[src/rtl/vblank_arb_pkg.sv]
// Shared types and constants for the vblank write arbiter.
package vblank_arb_pkg;

  typedef enum logic [1:0] {
    WAIT_VBL = 2'd0,
    ARB      = 2'd1,
    BURST    = 2'd2
  } arb_state_e;

  localparam int FRAME_CNT_W = 16;

  function automatic int wrap_inc(input int v, input int n);
    return (v + 1 >= n) ? 0 : v + 1;
  endfunction

endpackage

[src/rtl/vblank_write_arbiter_rr_pick.sv]
// Combinational round-robin picker: first set request at or after ptr_i.
module rr_pick #(
  parameter int NUM_REQ = 4,
  parameter int PTR_W   = 2
) (
  input  logic [NUM_REQ-1:0] req_i,
  input  logic [PTR_W-1:0]   ptr_i,
  output logic [NUM_REQ-1:0] win_o,
  output logic               valid_o
);

  int              sum;
  logic [PTR_W-1:0] idx;

  always_comb begin
    win_o   = '0;
    valid_o = 1'b0;
    sum     = 0;
    idx     = '0;
    for (int k = 0; k < NUM_REQ; k++) begin
      sum = int'(ptr_i) + k;
      if (sum >= NUM_REQ) sum = sum - NUM_REQ;
      idx = PTR_W'(sum);
      if (!valid_o && req_i[idx]) begin
        win_o[idx] = 1'b1;
        valid_o    = 1'b1;
      end
    end
  end

endmodule

[src/rtl/vblank_write_arbiter.sv]
// Grants a shared framebuffer write port only during vertical blanking; also frame tick/counter.
// Optional build macro VBLANK_ARB_OVERRUN_EN adds the sticky overrun flag and cut counter.
module vblank_write_arbiter
  import vblank_arb_pkg::*;
#(
  parameter int NUM_REQ     = 4,
  parameter int ADDR_W      = 16,
  parameter int DATA_W      = 24,
  parameter int VER_FIELD   = 1023,
  parameter int VER_TOTAL   = 1065,
  parameter int GUARD_LINES = 2,
  parameter int MAX_BURST   = 64
) (
  input  logic                      clock_i,
  input  logic                      reset_ni,
  input  logic [10:0]               display_row_i,
  input  logic [NUM_REQ-1:0]        req_i,
  input  logic [NUM_REQ-1:0]        req_last_i,
  input  logic [NUM_REQ*ADDR_W-1:0] req_addr_i,
  input  logic [NUM_REQ*DATA_W-1:0] req_data_i,
  output logic [NUM_REQ-1:0]        gnt_o,
  output logic                      mem_we_o,
  output logic [ADDR_W-1:0]         mem_addr_o,
  output logic [DATA_W-1:0]         mem_data_o,
  output logic                      frame_tick_o,
  output logic [FRAME_CNT_W-1:0]    frame_count_o,
  output logic                      overrun_o
);

  localparam int                PTR_W     = $clog2(NUM_REQ);
  localparam int                BEAT_W    = $clog2(MAX_BURST + 1);
  localparam logic [10:0]       VIS_LAST  = 11'(VER_FIELD);
  localparam logic [10:0]       GUARD_ROW = 11'(VER_TOTAL - GUARD_LINES);
  localparam logic [BEAT_W-1:0] BEAT_LAST = BEAT_W'(MAX_BURST - 1);

  arb_state_e             state_q;
  logic                   vblank_q;
  logic                   vblank_prev_q;
  logic                   frame_tick_q;
  logic [FRAME_CNT_W-1:0] frame_count_q;
  logic [NUM_REQ-1:0]     gnt_q;
  logic [PTR_W-1:0]       win_q;
  logic [PTR_W-1:0]       rr_ptr_q;
  logic [PTR_W-1:0]       rr_ptr_d;
  logic [BEAT_W-1:0]      beat_cnt_q;

  logic [NUM_REQ-1:0] pick_win;
  logic               pick_valid;
  logic [PTR_W-1:0]   pick_idx;
  logic [NUM_REQ-1:0] gnt;
  logic               beat_ok;
  logic               burst_end;
  logic               guard_ok;

  rr_pick #(
    .NUM_REQ (NUM_REQ),
    .PTR_W   (PTR_W)
  ) u_rr_pick (
    .req_i   (req_i),
    .ptr_i   (rr_ptr_q),
    .win_o   (pick_win),
    .valid_o (pick_valid)
  );

  always_comb begin
    pick_idx = '0;
    for (int i = 0; i < NUM_REQ; i++) begin
      if (pick_win[i]) pick_idx = PTR_W'(i);
    end
  end

  // Grant is cut the same cycle vblank_q falls so no write lands in active video.
  assign gnt       = gnt_q & {NUM_REQ{vblank_q}};
  assign beat_ok   = |(gnt & req_i);
  assign burst_end = beat_ok && (req_last_i[win_q] || beat_cnt_q == BEAT_LAST);
  assign guard_ok  = display_row_i <= GUARD_ROW;
  assign rr_ptr_d  = PTR_W'(wrap_inc(int'(win_q), NUM_REQ));

  always_comb begin
    mem_addr_o = '0;
    mem_data_o = '0;
    for (int i = 0; i < NUM_REQ; i++) begin
      if (gnt[i]) begin
        mem_addr_o = mem_addr_o | req_addr_i[i*ADDR_W +: ADDR_W];
        mem_data_o = mem_data_o | req_data_i[i*DATA_W +: DATA_W];
      end
    end
  end

  assign gnt_o         = gnt;
  assign mem_we_o      = beat_ok;
  assign frame_tick_o  = frame_tick_q;
  assign frame_count_o = frame_count_q;

  always_ff @(posedge clock_i or negedge reset_ni) begin
    if (!reset_ni) begin
      state_q       <= WAIT_VBL;
      vblank_q      <= 1'b0;
      vblank_prev_q <= 1'b0;
      frame_tick_q  <= 1'b0;
      frame_count_q <= '0;
      gnt_q         <= '0;
      win_q         <= '0;
      rr_ptr_q      <= '0;
      beat_cnt_q    <= '0;
    end else begin
      vblank_q      <= display_row_i > VIS_LAST;
      vblank_prev_q <= vblank_q;
      frame_tick_q  <= vblank_q & ~vblank_prev_q;
      if (vblank_q && !vblank_prev_q) frame_count_q <= frame_count_q + FRAME_CNT_W'(1);

      case (state_q)
        WAIT_VBL: begin
          if (vblank_q) state_q <= ARB;
        end
        ARB: begin
          if (!vblank_q) begin
            state_q <= WAIT_VBL;
          end else if (pick_valid && guard_ok) begin
            gnt_q      <= pick_win;
            win_q      <= pick_idx;
            beat_cnt_q <= '0;
            state_q    <= BURST;
          end
        end
        BURST: begin
          if (!vblank_q) begin
            gnt_q      <= '0;
            rr_ptr_q   <= rr_ptr_d;
            beat_cnt_q <= '0;
            state_q    <= WAIT_VBL;
          end else if (beat_ok) begin
            if (burst_end) begin
              gnt_q      <= '0;
              rr_ptr_q   <= rr_ptr_d;
              beat_cnt_q <= '0;
              state_q    <= ARB;
            end else begin
              beat_cnt_q <= beat_cnt_q + BEAT_W'(1);
            end
          end
        end
        default: state_q <= WAIT_VBL;
      endcase
    end
  end

`ifdef VBLANK_ARB_OVERRUN_EN
  logic       cut;
  logic       overrun_q;
  logic [7:0] cut_cnt_q;

  assign cut = (state_q == BURST) && !vblank_q;

  always_ff @(posedge clock_i or negedge reset_ni) begin
    if (!reset_ni) begin
      overrun_q <= 1'b0;
      cut_cnt_q <= '0;
    end else if (cut) begin
      overrun_q <= 1'b1;
      if (cut_cnt_q != 8'hFF) cut_cnt_q <= cut_cnt_q + 8'd1;
    end
  end

  assign overrun_o = overrun_q;
`else
  assign overrun_o = 1'b0;
`endif

endmodule

[config.mk]
export PLATFORM = ihp-sg13g2
export DESIGN_NAME = vblank_write_arbiter
export DESIGN_NICKNAME = d
export VERILOG_FILES = /design/src/rtl/vblank_arb_pkg.sv /design/src/rtl/vblank_write_arbiter_rr_pick.sv /design/src/rtl/vblank_write_arbiter.sv
export SDC_FILE = /design/constraint.sdc
export NUM_CORES = 1
export LEC_CHECK = 0
export BUFFER_PORTS_ARGS = -buffer_cell sg13g2_buf_4
export CAP_MARGIN = 20
export CORE_ASPECT_RATIO = 1.75
export CORE_MARGIN = 35
export CORE_UTILIZATION = 38
export CTS_CLUSTER_SIZE = 6
export DETAILED_ROUTE_END_ITERATION = 6
export GPL_TIMING_DRIVEN = 0
export HOLD_SLACK_MARGIN = 0.15
export PLACE_DENSITY = 0.79
export SETUP_SLACK_MARGIN = 0.15
export SYNTH_ARGS = -nofsm -noshare
export SYNTH_HDL_FRONTEND = slang
export SYNTH_SLANG_ARGS = --single-unit
[constraint.sdc]
create_clock -name clock_i -period 1.3 [get_ports clock_i]
set_input_delay 0.39 -clock clock_i [delete_from_list [all_inputs] [get_ports clock_i]]
set_output_delay 0.39 -clock clock_i [all_outputs]
set_load 0.02 [all_outputs]
# Word-level counts from Yosys, hierarchy flattened
# Index checks and enable logic that the tools add are counted.
[totals]
out_inout_bits = 63
elab_cells = 146
register_bits = 36
[op_classes]
n_reduce_logical = 23
n_eq_ne = 11
addsub = 10
magnitude_cmp = 16
n_mux = 64
n_bitwise = 13
[op_table]
columns = ["op", "n"]
rows = [
  ["2-to-1 mux 24 bit", 4],
  ["bitwise OR 24 bit", 3],
  ["2-to-1 mux 16 bit", 4],
  ["bitwise OR 16 bit", 3],
  ["2-to-1 mux 4 bit", 9],
  ["2-to-1 mux 7 bit", 5],
  ["2-to-1 mux 2 bit", 16],
  ["adder 16 x 1 -> 16 bit (second input constant)", 1],
  ["< comparator 2 x 3 -> 1 bit (second input constant)", 5],
  ["2-to-1 mux 1 bit", 14],
  ["case mux 7 bit (2 select lines)", 1],
  ["greater-or-equal comparator 3 bit (second input constant)", 4],
  ["bitwise OR 4 bit", 3],
  ["greater-than comparator 11 x 10 -> 1 bit (second input constant)", 1],
  ["<= comparator 11 bit (second input constant)", 1],
  ["binary-select mux 1 bit (select 2 bit)", 5],
  ["logical AND 1 bit", 10],
  ["!= test 3 bit (second input constant)", 3],
  ["bitwise AND 4 bit", 2],
  ["demux 1 bit (select 2 bit)", 4],
  ["greater-or-equal comparator 2 x 1 -> 1 bit (second input constant)", 4],
  ["case mux 4 bit (2 select lines)", 1],
  ["AND reduction 4 bit", 2],
  ["subtractor 2 x 1 -> 2 bit (second input constant)", 4],
  ["other kinds (19)", 28],
]

# Longest topological paths before layout
# Gate-level depths: netlist of run 1.
[logic_depth]
word_depth = 18
depth_mapped = 6
depth_no_buf = 5

# Modules after synthesis
# A second synthesis of run 1 with hierarchy kept.
[unflattened]
hier_cells = 347
area_unflattened_um2 = 4825.0
[modules_own_cells]
columns = ["mod", "seq_area_each_um2", "area_per_inst_um2", "cells_per_inst", "n_inst"]
rows = [
  ["vblank_write_arbiter", 1763.6, 4620.0, 325, 1],
  ["rr_pick", 0.0, 205.0, 22, 1],
]

# Worst setup path after synthesis of run 1
# No wires, ideal clock.
[synth_path]
path_kind = "input port to flip-flop"
start = "input display_row_i[9]"
end = "register gnt_q[0]"
setup_time_ns = 0.122
n_path_buf = 0
t_arrival_ns = 1.174
required_ns = 1.178
path_stages = 5
slack_ns = 0.005
cell_sequence = "nor4_1 > a21o_1 > a21oi_1 > nor3_2 > mux2_1"
[synth_between]
elab_chain_len = 4
[synth_rtl]
columns = ["element", "line", "rtl"]
rows = [
  ["from (decl)", "vblank_write_arbiter.sv:16", "input logic [10:0] display_row_i,"],
  ["<= comparator 11 bit", "vblank_write_arbiter.sv:76", "assign guard_ok = display_row_i <= GUARD_ROW;"],
  ["logical AND 1 bit", "vblank_write_arbiter.sv:119", "end else if (pick_valid && guard_ok) begin"],
  ["!= test 2 bit (no line)", "--", ""],
  ["AND reduction 5 bit (no line)", "--", ""],
  ["to (signal assigned)", "vblank_write_arbiter.sv:120", "gnt_q <= pick_win;"],
  ["to (decl)", "vblank_write_arbiter.sv:41", "logic [NUM_REQ-1:0] gnt_q;"],
]
# Every way passes these cells.
# A chain may end at the register's enable or synchronous reset.

# Final worst setup path of run 1
[layout_path]
start = "register vblank_q"
end = "output mem_addr_o[6]"
[layout_between]
elab_chain_len = 8
[layout_rtl]
columns = ["element", "line", "rtl"]
rows = [
  ["from (decl)", "vblank_write_arbiter.sv:37", "logic vblank_q;"],
  ["from (signal assigned)", "vblank_write_arbiter.sv:107", "vblank_q <= display_row_i > VIS_LAST;"],
  ["bitwise AND 4 bit (*)", "vblank_write_arbiter.sv:73", "assign gnt = gnt_q & {NUM_REQ{vblank_q}};"],
  ["2-to-1 mux 16 bit", "vblank_write_arbiter.sv:83", "if (gnt[i]) begin"],
  ["bitwise OR 16 bit", "vblank_write_arbiter.sv:84", "mem_addr_o = mem_addr_o | req_addr_i[i*ADDR_W +: ADDR_W];"],
  ["2-to-1 mux 16 bit", "vblank_write_arbiter.sv:83", ""],
  ["bitwise OR 16 bit", "vblank_write_arbiter.sv:84", ""],
  ["2-to-1 mux 16 bit", "vblank_write_arbiter.sv:83", ""],
  ["bitwise OR 16 bit", "vblank_write_arbiter.sv:84", ""],
  ["2-to-1 mux 16 bit (*)", "vblank_write_arbiter.sv:83", ""],
  ["to (decl)", "vblank_write_arbiter.sv:23", "output logic [ADDR_W-1:0] mem_addr_o,"],
]
# Every way passes the cells marked *; elsewhere a longest branch is shown, timed or not.

==> impl_metrics.tcl, run 1 <==
set metrics [dict create \
    status "finished, violations left" \
    violations "negative setup slack" \
    timing.hold.ws_ns 0.227 \
    synth_fp_nets 513 \
    yosys_warnings 1 \
    cts_buffer_depth 2 \
    ir_drop_v 0.0110 \
    antenna_found_initial 0 \
    critPathRequiredTime_ns 0.91 \
    place_area_mm2 0.00848 \
    slowest_delay_ns 0.19 \
    initial_core_util 0.398 \
    yosys.cell_types.count 30 \
    clockRootBuffer "buf_8" \
    drt-total-wl_mm 31.0 \
    dieArea_mm2 0.0332 \
    seq_area_frac_synth 0.380 \
    period_share 1.26 \
    worstPathBufferInverterCount 7 \
    htreeDepth 3 \
    tns_ns -10.45 \
    metal4_usage 0.00416 \
    yosys.area.top_type "dfrbpq_1" \
    vias 4554 \
    detail-route-antenna-nets 0 \
    max_freq_mhz 612 \
    register_area_mm2 0.00178 \
    synthTopCellsByArea "dfrbpq_1, a22oi_1, nand2_1" \
    synth_top_area_share 0.380 \
    cp-end-kind "output port" \
    finalHoldViolCount 0 \
    switchingPower_mw 2.10 \
    arrival_ns 1.24 \
    clk_pin_slew_ns 0.03 \
    grt_start_max_net_pins 9 \
    timing.setup.critical_path_class "reg -> out" \
    syn_to_final_growth_pct 127 \
    finalCriticalPeriod_ns 1.63 \
    dp_hpwl_mm 21.7 \
    syn_area_mm2 0.00465 \
    grt_busiest_layer "Metal2" \
    drive_above_1_share 0.575 \
    rows 37 \
    first_iter_violations 486 \
    vias_per_cell 6.96 \
    multi_input_area_mm2 0.00279 \
    wl_metal3_mm 14.4 \
    clock_skew_ns 0.00579 \
    cts.sinks 36 \
    cp_max_fo 5 \
    place.port_buffers 239 \
    wl_per_cell_um 47.4 \
    fillers 310 \
    crit_path_frequent_cell "buf_16" \
    metal2_usage 0.248 \
    hold_class "reg -> reg" \
    drv_cap 0 \
    nWellTaps 0 \
    pre_cts_ws_ns -0.446 \
    p_int_mw 4.36 \
    layout.cells.non_filler 654 \
    cellPowerDensity_mw_per_mm2 611 \
    drt-metal2-wl_mm 13.9 \
    wl_metal4_mm 2.68 \
    switching_share 0.325 \
    fin_area_mm2 0.0106 \
    relSlewSlack 0.889 \
    pwr-share-clk 0.135 \
    ys_ff_latch 36 \
    antenna_cells 0 \
    overflow 0 \
    cts_hold_buf 0 \
    worst_slew_pin_slew_ns 0.278 \
    place_inst 597 \
    io_pins 244 \
    grt.total_usage 0.107 \
    grt_use_metal3 0.183 \
    cp_top_family "buffers and inverters" \
    final_nets 830 \
    slowest_stage "dfrbpq_2" \
    maxSlewViolCount 0 \
    grt_pass1_vias 3950 \
    pwr-share-seq 0.305 \
    combPwrFrac 0.561 \
    synth_cells 332 \
    drt-pass1-iter-count 4 \
    crit_path_cell_trace "buf_8 -> buf_16 -> and2_1 -> buf_8 -> buf_16 -> buf_16 -> buf_2 -> a22oi_1 -> nand2_2 -> buf_4" \
    setup_ws_ns -0.335 \
    drc 0 \
    clock_latency_ns 0.17 \
    core_area_mm2 0.0117 \
    grt_first_pass_wirelength_mm 37.7 \
    setup-violations-final 47 \
    die_h_um 216 \
    drv_fanout 0 \
    p_leak_nw 242 \
    syn_avg_cell_area_um2 14.0 \
    cts_tree "built" \
    critPathLaunchType "flip-flop" \
    die_w_um 154 \
    cts_made_buffers 9 \
    place_congestion 0.663 \
    rsz0062_at_grt "true" \
]
repair_timing:
| item | 4_1_cts | 5_1_grt |
|---|---|---|
| endpoints found under the setup margin | 67 | 71 |
| gates resized for setup | 142 | 30 |
| setup buffers | 28 | 13 |
| pin swaps | 80 | 58 |
cell families after synthesis:
| group | Yosys count | synth area share |
|---|---|---|
| muxes | 4 | 0.0199 |
| and+or+nand+nor | 111 | 0.205 |
| DFF | 36 | 0.380 |
| other | 1 | 0.00156 |
| xor gates and xnor gates | 17 | 0.0531 |
| buffers and inverters | 42 | 0.0629 |
| AOI/OAI and AO/OA | 121 | 0.278 |
final cells by class:
class,count,share of cell area
buffer,25,0.0705
clock buffer,12,0.0221
clock inverter,4,0.00206
inverter,17,0.00875
multi-input combinational,253,0.264
sequential,36,0.169
tie,1,0.000687
timing repair buffer,306,0.463
placed cells by master (no fill, tap or decap), types with 2 or more instances in the layout:
cell	instances
xor2_1	6
buf_8	39
and2_2	2
nor2_2	2
a21o_1	2
buf_1	35
mux2_1	3
nand2b_1	3
dfrbpq_1	26
inv_1	21
nor2b_1	2
a22oi_1	82
nand2_1	12
a221oi_1	6
a21oi_1	7
nor2_1	9
buf_2	12
nand2_2	44
a21o_2	2
dfrbpq_2	10
or2_1	5
nand4_1	9
o21ai_1	20
nand3_1	5
buf_4	229
buf_16	28
a21oi_2	2
and2_1	7
xnor2_1	11
nor3_2	3
and4_1	2
nor4_2	2
path summary, 6_finish.rpt:
| path | start | endpoint | slack, ns | cells after the start |
|---|---|---|---|---|
| worst min-delay path | vblank_q | vblank_prev_q | 0.23 | 0 |
| min in group asynchronous | reset_ni | win_q[1] | 0.57 | 2 |
| max in group asynchronous | reset_ni | frame_count_o[15] | 0.26 | 4 |
| worst min register to register | vblank_q | vblank_prev_q | 0.23 | 0 |
| worst max-delay path | vblank_q | mem_addr_o[6] | -0.33 | 10 |
| worst max register to register | vblank_q | beat_cnt_q[3] | -0.06 | 9 |
flip-flops by register name (all words and copies together), names as in the netlist:
signal / count
rr_ptr_q: 2
gnt_q: 4
frame_tick_o: 1
vblank_prev_q: 1
vblank_q: 1
beat_cnt_q: 7
frame_count_o: 16
win_q: 2
state_q: 2
per-layer routing:
metal   up-vias  share of wire
Metal1     1905              -
Metal2     2245           0.45
Metal3      398           0.46
Metal4        6          0.087
Metal5        -        0.00058
metrics by stage:
stage	utilization	power, mW
2_1_floorplan	-	3.07
4_1_cts	0.866	6.01
5_1_grt	0.905	6.65
3_3_place_gp	0.710	4.32
6_report	0.905	6.46
3_5_place_dp	0.726	4.42
power groups by stage:
stage	clock, mW	combinational, mW	sequential (mW)
final	0.871	3.62	1.97
after global routing	0.921	3.75	1.98
after CTS	0.867	3.19	1.96
after detailed placement	0	2.46	1.97
after global placement	0	2.36	1.96
after floorplan	0	1.10	1.96
synthesized netlist by cell type:
master / number
nor4_1: 2
xnor2_1: 11
tielo: 1
and2_1: 9
nand3_1: 5
buf_1: 23
nand2_1: 56
nand2b_1: 3
buf_2: 1
a22oi_1: 82
mux4_1: 1
buf_8: 1
inv_1: 17
a21oi_1: 9
a21o_1: 4
mux2_1: 3
and4_1: 2
nor3_1: 1
nand4_1: 9
dfrbpq_1: 36
o21ai_1: 20
nor2b_2: 1
nor2b_1: 2
or2_1: 5
and3_1: 1
a221oi_1: 6
or4_1: 1
nor2_1: 11
xor2_1: 6
nor3_2: 3
Power figures use the tool's default switching activity.
==> inputs of run 2 (changes only) <==
ABC_AREA = 1   (was default)
PLACE_DENSITY = 0.77   (was 0.79)
==> run 2 against run 1 <==
Against the previous run:
- core utilization up 1.1 points
- wire length up 2.4%
- the run still ends with negative setup slack unresolved
- hold slack better by 0.060 ns
- count of clock-buffer cells in the layout stayed put
- non-clock buffer count grew 16
- final area up 6.3%
- clock skew hardly changed
- synthesized area up 4.9%
- critical endpoint is now gnt_q[0]
- setup slack better by 0.045 ns
- synthesized cell count increased by 15%
- via count up 5.6%
- critical path type is now reg -> reg
- first-iteration DRC count down 2.9%
==> impl_metrics.tcl, run 2 <==
set metrics [dict create \
    status "finished, violations left" \
    violations "negative setup slack" \
    power.total_mw 7.71 \
    timing.setup.critical_path_class "reg -> reg" \
    drc 0 \
    fillers 302 \
    yosysMostFrequentCell "nand2_1" \
    clk_pin_slew_ns 0.03 \
    initial_core_util 0.397 \
    die_h_um 220 \
    cts_made_buffers 9 \
    grt_start_max_net_pins 9 \
    syn_area_mm2 0.00488 \
    rsz0062_at_grt "true" \
    cp_max_fo 5 \
    antenna_found_initial 0 \
    finalHoldViolCount 0 \
    register_area_mm2 0.00178 \
    drt-total-wl_mm 31.7 \
    wl_metal3_mm 15.8 \
    cp-endpoint "gnt_q[0]" \
    yosys.cell_types.count 29 \
    arrival_ns 1.63 \
    period_share 1.22 \
    synth-main-ff-cell "dfrbpq_1" \
    slowest_delay_ns 0.19 \
    regToRegStartpoint "rr_ptr_q[0]" \
    critPathLaunchType "flip-flop" \
    overflow 0 \
    drt-metal2-wl_mm 13.3 \
    synthTopCellsByCount "nand2_1, a22oi_1, dfrbpq_1" \
    drv_cap 0 \
    ir_drop_v 0.0115 \
    synthTopCellsByArea "dfrbpq_1, a22oi_1, nand2_1" \
    critPathRequiredTime_ns 1.34 \
    yosys.area.top_type "dfrbpq_1" \
    dp_hpwl_mm 22.3 \
    pwr-share-seq 0.259 \
    critPathLaunch "rr_ptr_q[0]" \
    timing.hold.ws_ns 0.287 \
    synthXorXnorAreaFrac 0.0447 \
    synth_cells 381 \
    drt-pass1-iter-count 5 \
    layout.cells.non_filler 725 \
    synth_fp_nets 562 \
    mostFrequentLayoutCells "buf_4, a22oi_1, buf_8, nand2_2, buf_1" \
    vias 4810 \
    place_area_mm2 0.00865 \
    finish.utilization 0.916 \
    cp-end-kind "flip-flop" \
    relSlewSlack 0.895 \
    maxSlewViolCount 0 \
    die_w_um 156 \
    worst_slew_pin_slew_ns 0.263 \
    synth_compound_area_frac 0.246 \
    yosys_warnings 1 \
    rows 38 \
    synthMuxAreaShare 0.00372 \
    wl_metal4_mm 2.49 \
    slowest_stage "o21ai_1" \
    cp_top_family "simple AND/OR/NAND/NOR gates" \
    syn_to_final_growth_pct 131 \
    setup-violations-final 60 \
    final_nets 901 \
    wl_per_cell_um 43.8 \
    pwr-share-clk 0.111 \
    grt_pass1_vias 4001 \
    cts_buffer_depth 2 \
    drv_fanout 0 \
    switchingPower_mw 2.70 \
    cellPowerDensity_mw_per_mm2 686 \
    clock_skew_ns 0.00545 \
    grt.total_usage 0.101 \
    clockRootBuffer "buf_8" \
    core_area_mm2 0.0123 \
    drive_above_1_share 0.570 \
    rr_endpoint "gnt_q[0]" \
    seq_area_frac_synth 0.362 \
    place.port_buffers 239 \
    dieArea_mm2 0.0342 \
    vias_per_cell 6.63 \
    htreeDepth 3 \
    nWellTaps 0 \
    setup_ws_ns -0.290 \
    cts.sinks 36 \
    detail-route-antenna-nets 0 \
    cp.depth 13 \
    cts_tree "built" \
    reg2regPathDepth 13 \
    finalCriticalPeriod_ns 1.59 \
    final_common_cell "buf_4" \
    grt_first_pass_wirelength_mm 36.2 \
    p_leak_nw 253 \
    clock_latency_ns 0.17 \
    antenna_cells 0 \
    place_congestion 0.669 \
    multi_input_area_mm2 0.00307 \
    ys_ff_latch 36 \
    synth_top_area_share 0.362 \
    synth_comb_area_leader "simple AND/OR/NAND/NOR gates" \
    fin_area_mm2 0.0112 \
    first_iter_violations 472 \
    synthSimpleGateAreaFrac 0.277 \
    max_freq_mhz 629 \
    rrSetupSlack_ns -0.29 \
    syn_avg_cell_area_um2 12.8 \
    hold_class "reg -> reg" \
    p_int_mw 5.01 \
    largest_reg_flops 16 \
    switching_share 0.350 \
    io_pins 244 \
    crit_path_frequent_cell "nand2_2" \
    combPwrFrac 0.630 \
    cts_hold_buf 0 \
    place_inst 644 \
    crit_path_cell_trace "buf_8 -> buf_1 -> o21ai_1 -> nor2_1 -> a21oi_2 -> nand3b_1 -> nand3_1 -> nand2_2 -> buf_1 -> nand2_2 -> inv_4 -> nand2_2 -> nand2_1" \
    worstPathBufferInverterCount 4 \
]
run 2: changes by cell type after synthesis, sizes merged, moves of 5 or more:
cell | previous run | this run
inv | 17 | 28
or2 | 5 | 0
and2 | 9 | 1
a221oi | 6 | 0
buf | 25 | 19
nand4 | 9 | 4
nand3 | 5 | 13
nand2 | 56 | 98
nor2 | 11 | 28
nor2b | 3 | 9
run 2: metrics by stage:
step | TNS, ns | setup WS [ns]
after CTS | -4.37 | -0.118
after global routing | -12.87 | -0.375
after floorplan | -0.273 | -0.0406
final | -8.68 | -0.290
after detailed placement | -15.14 | -0.651
after global placement | -6.80 | -0.307
run 2: cell type report:
class | count | share of cell area
repair buffers | 328 | 0.485
multi-input cells | 297 | 0.273
flip-flops and latches | 36 | 0.159
plain buffers | 19 | 0.0404
clock buffers | 12 | 0.0208
inverters | 28 | 0.0197
clock inverters | 4 | 0.00194
tie cells | 1 | 0.000646
run 2: timing repair:
item	4_1_cts	5_1_grt
setup endpoints to repair	70	80
setup buffers	36	29
hold endpoints to repair	0	0
pin swaps	39	56
gates resized for setup	155	95
run 2: worst register-to-register path, stage by stage (launching register included):
cell,delay (ns)
dfrbpq_2,0.18
buf_8,0.08
buf_1,0.08
o21ai_1,0.19
nor2_1,0.11
a21oi_2,0.09
nand3b_1,0.11
nand3_1,0.15
nand2_2,0.08
buf_1,0.09
nand2_2,0.11
inv_4,0.06
nand2_2,0.06
nand2_1,0.08
run 2: power by group through the flow:
stage	Sequential (mW)	Combinational [mW]	Clock [mW]
2_1_floorplan	2.02	1.43	0
3_3_place_gp	1.99	2.80	0
3_5_place_dp	2.00	2.92	0
4_1_cts	1.99	3.89	0.857
5_1_grt	2.02	5.06	0.911
6_report	2.00	4.86	0.856
run 2: metal layers:
layer,GRT usage,share of wire,up-vias
Metal2,0.215,0.42,2350
Metal4,0,0.079,10
Metal3,0.189,0.50,386
Metal5,0,0.0053,-
Metal1,-,-,2064
run 2: logic make-up (layout without fill, tap and decap cells):
logic type	after synthesis	in the layout
other	1	1
multiplexers	1	1
flip-flops	36	36
AND/OR/NAND/NOR	166	166
AO/OA/AOI/OAI	115	115
buffers and inverters	47	391
XOR/XNOR	15	15
run 2: worst min path at each step:
| stage | startpoint | slack, ns | cells past startpoint | endpoint |
|---|---|---|---|---|
| global placement | frame_count_o[15] | 0.28 | 1 | frame_count_o[15] |
| floorplan | vblank_q | 0.25 | 0 | vblank_prev_q |
| finish | frame_count_o[3] | 0.29 | 1 | frame_count_o[3] |
| global route | frame_count_o[2] | 0.30 | 1 | frame_count_o[2] |
| detailed placement | vblank_q | 0.28 | 0 | vblank_prev_q |
| CTS | frame_count_o[3] | 0.29 | 1 | frame_count_o[3] |
==> inputs of run 3 (changes only) <==
RECOVER_POWER = 100   (was default)
SKIP_LAST_GASP = 1   (was default)
==> run 3 against run 2 <==
Against the previous run:
- the flow still finishes with violations (negative setup slack)
- highest routed layer unchanged
- maximum frequency grew 6.0%
- sequential share of layout area increased by 0.34 points
- die area stayed put
- count of clock-buffer cells in the layout unchanged
- final area is 2.1% lower
- largest cell class unchanged
- global-route usage down 0.17 points
- via count decreased by 3.6%
- clock skew decreased by 0.0016 ns
==> impl_metrics.tcl, run 3 (synthesized netlist as in run 2, its figures left out) <==
set metrics [dict create \
    setup-violations-final 58 \
    syn_to_final_growth_pct 126 \
    critPathRequiredTime_ns 0.91 \
    first_iter_violations 440 \
    clock_skew_ns 0.00381 \
    final_nets 901 \
    cts.sinks 36 \
    finalHoldViolCount 0 \
    violations "negative setup slack" \
    setup_ws_ns -0.200 \
    final_common_cell "buf_4" \
    clock_latency_ns 0.17 \
    finalCriticalPeriod_ns 1.50 \
    timing.setup.critical_path_class "reg -> out" \
    dieArea_mm2 0.0342 \
    maxSlewViolCount 0 \
    wl_per_cell_um 41.3 \
    worst_slew_pin_slew_ns 0.252 \
    critPathLaunchType "flip-flop" \
    hold_class "reg -> reg" \
    cp-end-kind "output port" \
    grt_first_pass_wirelength_mm 35.6 \
    layout.cells.non_filler 725 \
    grt_pass1_vias 3999 \
    crit_path_frequent_cell "buf_8" \
    place_area_mm2 0.00865 \
    die_h_um 220 \
    cts_tree "built" \
    place_inst 644 \
    overflow 0 \
    io_pins 244 \
    die_w_um 156 \
    place_congestion 0.669 \
    mostFrequentLayoutCells "buf_4, a22oi_1, buf_8, buf_1, nand2_2" \
    drive_above_1_share 0.557 \
    slowest_stage "dfrbpq_2" \
    tns_ns -6.87 \
    vias_per_cell 6.40 \
    detail-route-antenna-nets 0 \
    place.port_buffers 239 \
    wl_metal4_mm 2.09 \
    cts_made_buffers 9 \
    period_share 1.15 \
    drc 0 \
    fin_area_mm2 0.0110 \
    largest_reg_flops 16 \
    antenna_cells 0 \
    core_area_mm2 0.0123 \
    grt.total_usage 0.0991 \
    fillers 349 \
    rsz0062_at_grt "true" \
    p_leak_nw 254 \
    timing.hold.ws_ns 0.287 \
    initial_core_util 0.397 \
    relSlewSlack 0.900 \
    cp_max_fo 8 \
    drt-total-wl_mm 29.9 \
    rows 38 \
    clk_pin_slew_ns 0.03 \
    max_freq_mhz 667 \
    wl_metal3_mm 15.3 \
    grt_start_max_net_pins 9 \
    nWellTaps 0 \
    cellPowerDensity_mw_per_mm2 675 \
    slowest_delay_ns 0.24 \
    status "finished, violations left" \
    finish.utilization 0.897 \
    drt-metal2-wl_mm 12.5 \
    drv_cap 0 \
    drt-pass1-iter-count 4 \
    ir_drop_v 0.0109 \
    antenna_found_initial 0 \
    power.total_mw 7.43 \
    arrival_ns 1.11 \
    clockRootBuffer "buf_8" \
    dp_hpwl_mm 22.3 \
    htreeDepth 3 \
    vias 4637 \
    crit_path_cell_trace "nand2_1 -> inv_4 -> buf_8 -> buf_8 -> a22oi_1 -> nand2_2 -> buf_8" \
    drv_fanout 0 \
    cts_buffer_depth 2 \
    pre_cts_ws_ns -0.651 \
]
[run 3: final timing paths]
check | cells past startpoint | end | start | slack, ns
worst max-delay path | 7 | mem_addr_o[2] | vblank_q | -0.20
worst min-delay path | 1 | frame_count_o[3] | frame_count_o[3] | 0.29
worst max register to register | 15 | beat_cnt_q[1] | rr_ptr_q[0] | -0.17
worst min register to register | 1 | frame_count_o[3] | frame_count_o[3] | 0.29
max in group asynchronous | 4 | frame_count_o[2] | reset_ni | 0.26
min in group asynchronous | 2 | vblank_prev_q | reset_ni | 0.57
[run 3: layout make-up]
type	count	area, um^2	share of cell area
Clock inverter	4	21.8	0.00198
Inverter	28	221	0.0201
Sequential cell	36	1780	0.162
Multi-Input combinational cell	297	3050	0.277
Tie cell	1	7.26	0.000660
Buffer	19	454	0.0412
Timing Repair Buffer	328	5240	0.476
Clock buffer	12	234	0.0213
[run 3: metal layers]
| metal | up-vias | track usage | share of wire |
|---|---|---|---|
| Metal4 | 6 | 0 | 0.070 |
| Metal5 | - | 0 | 0.00094 |
| Metal2 | 2255 | 0.209 | 0.42 |
| Metal3 | 316 | 0.188 | 0.51 |
| Metal1 | 2060 | - | - |
[run 3: worst max-delay path, delay by kind of cell (launching register included)]
kind	cells	cell delay [ns]
AND/OR/NAND/NOR	2	0.19
AO/OA/AOI/OAI	1	0.17
flip-flops	1	0.24
buffers and inverters	4	0.34
[run 3: what timing repair did]
action                     4_1_cts  5_1_grt
hold buffers                     0        0
setup buffers                   36       29
pin swaps                       39       58
gates resized for setup        148       84
setup endpoints to repair       70       80
[run 3: power by group]
part / total [mW] / internal, mW / switching (mW)
Sequential: 1.99 / 1.84 / 0.149
Clock: 0.853 / 0.543 / 0.311
Combinational: 4.59 / 2.50 / 2.09
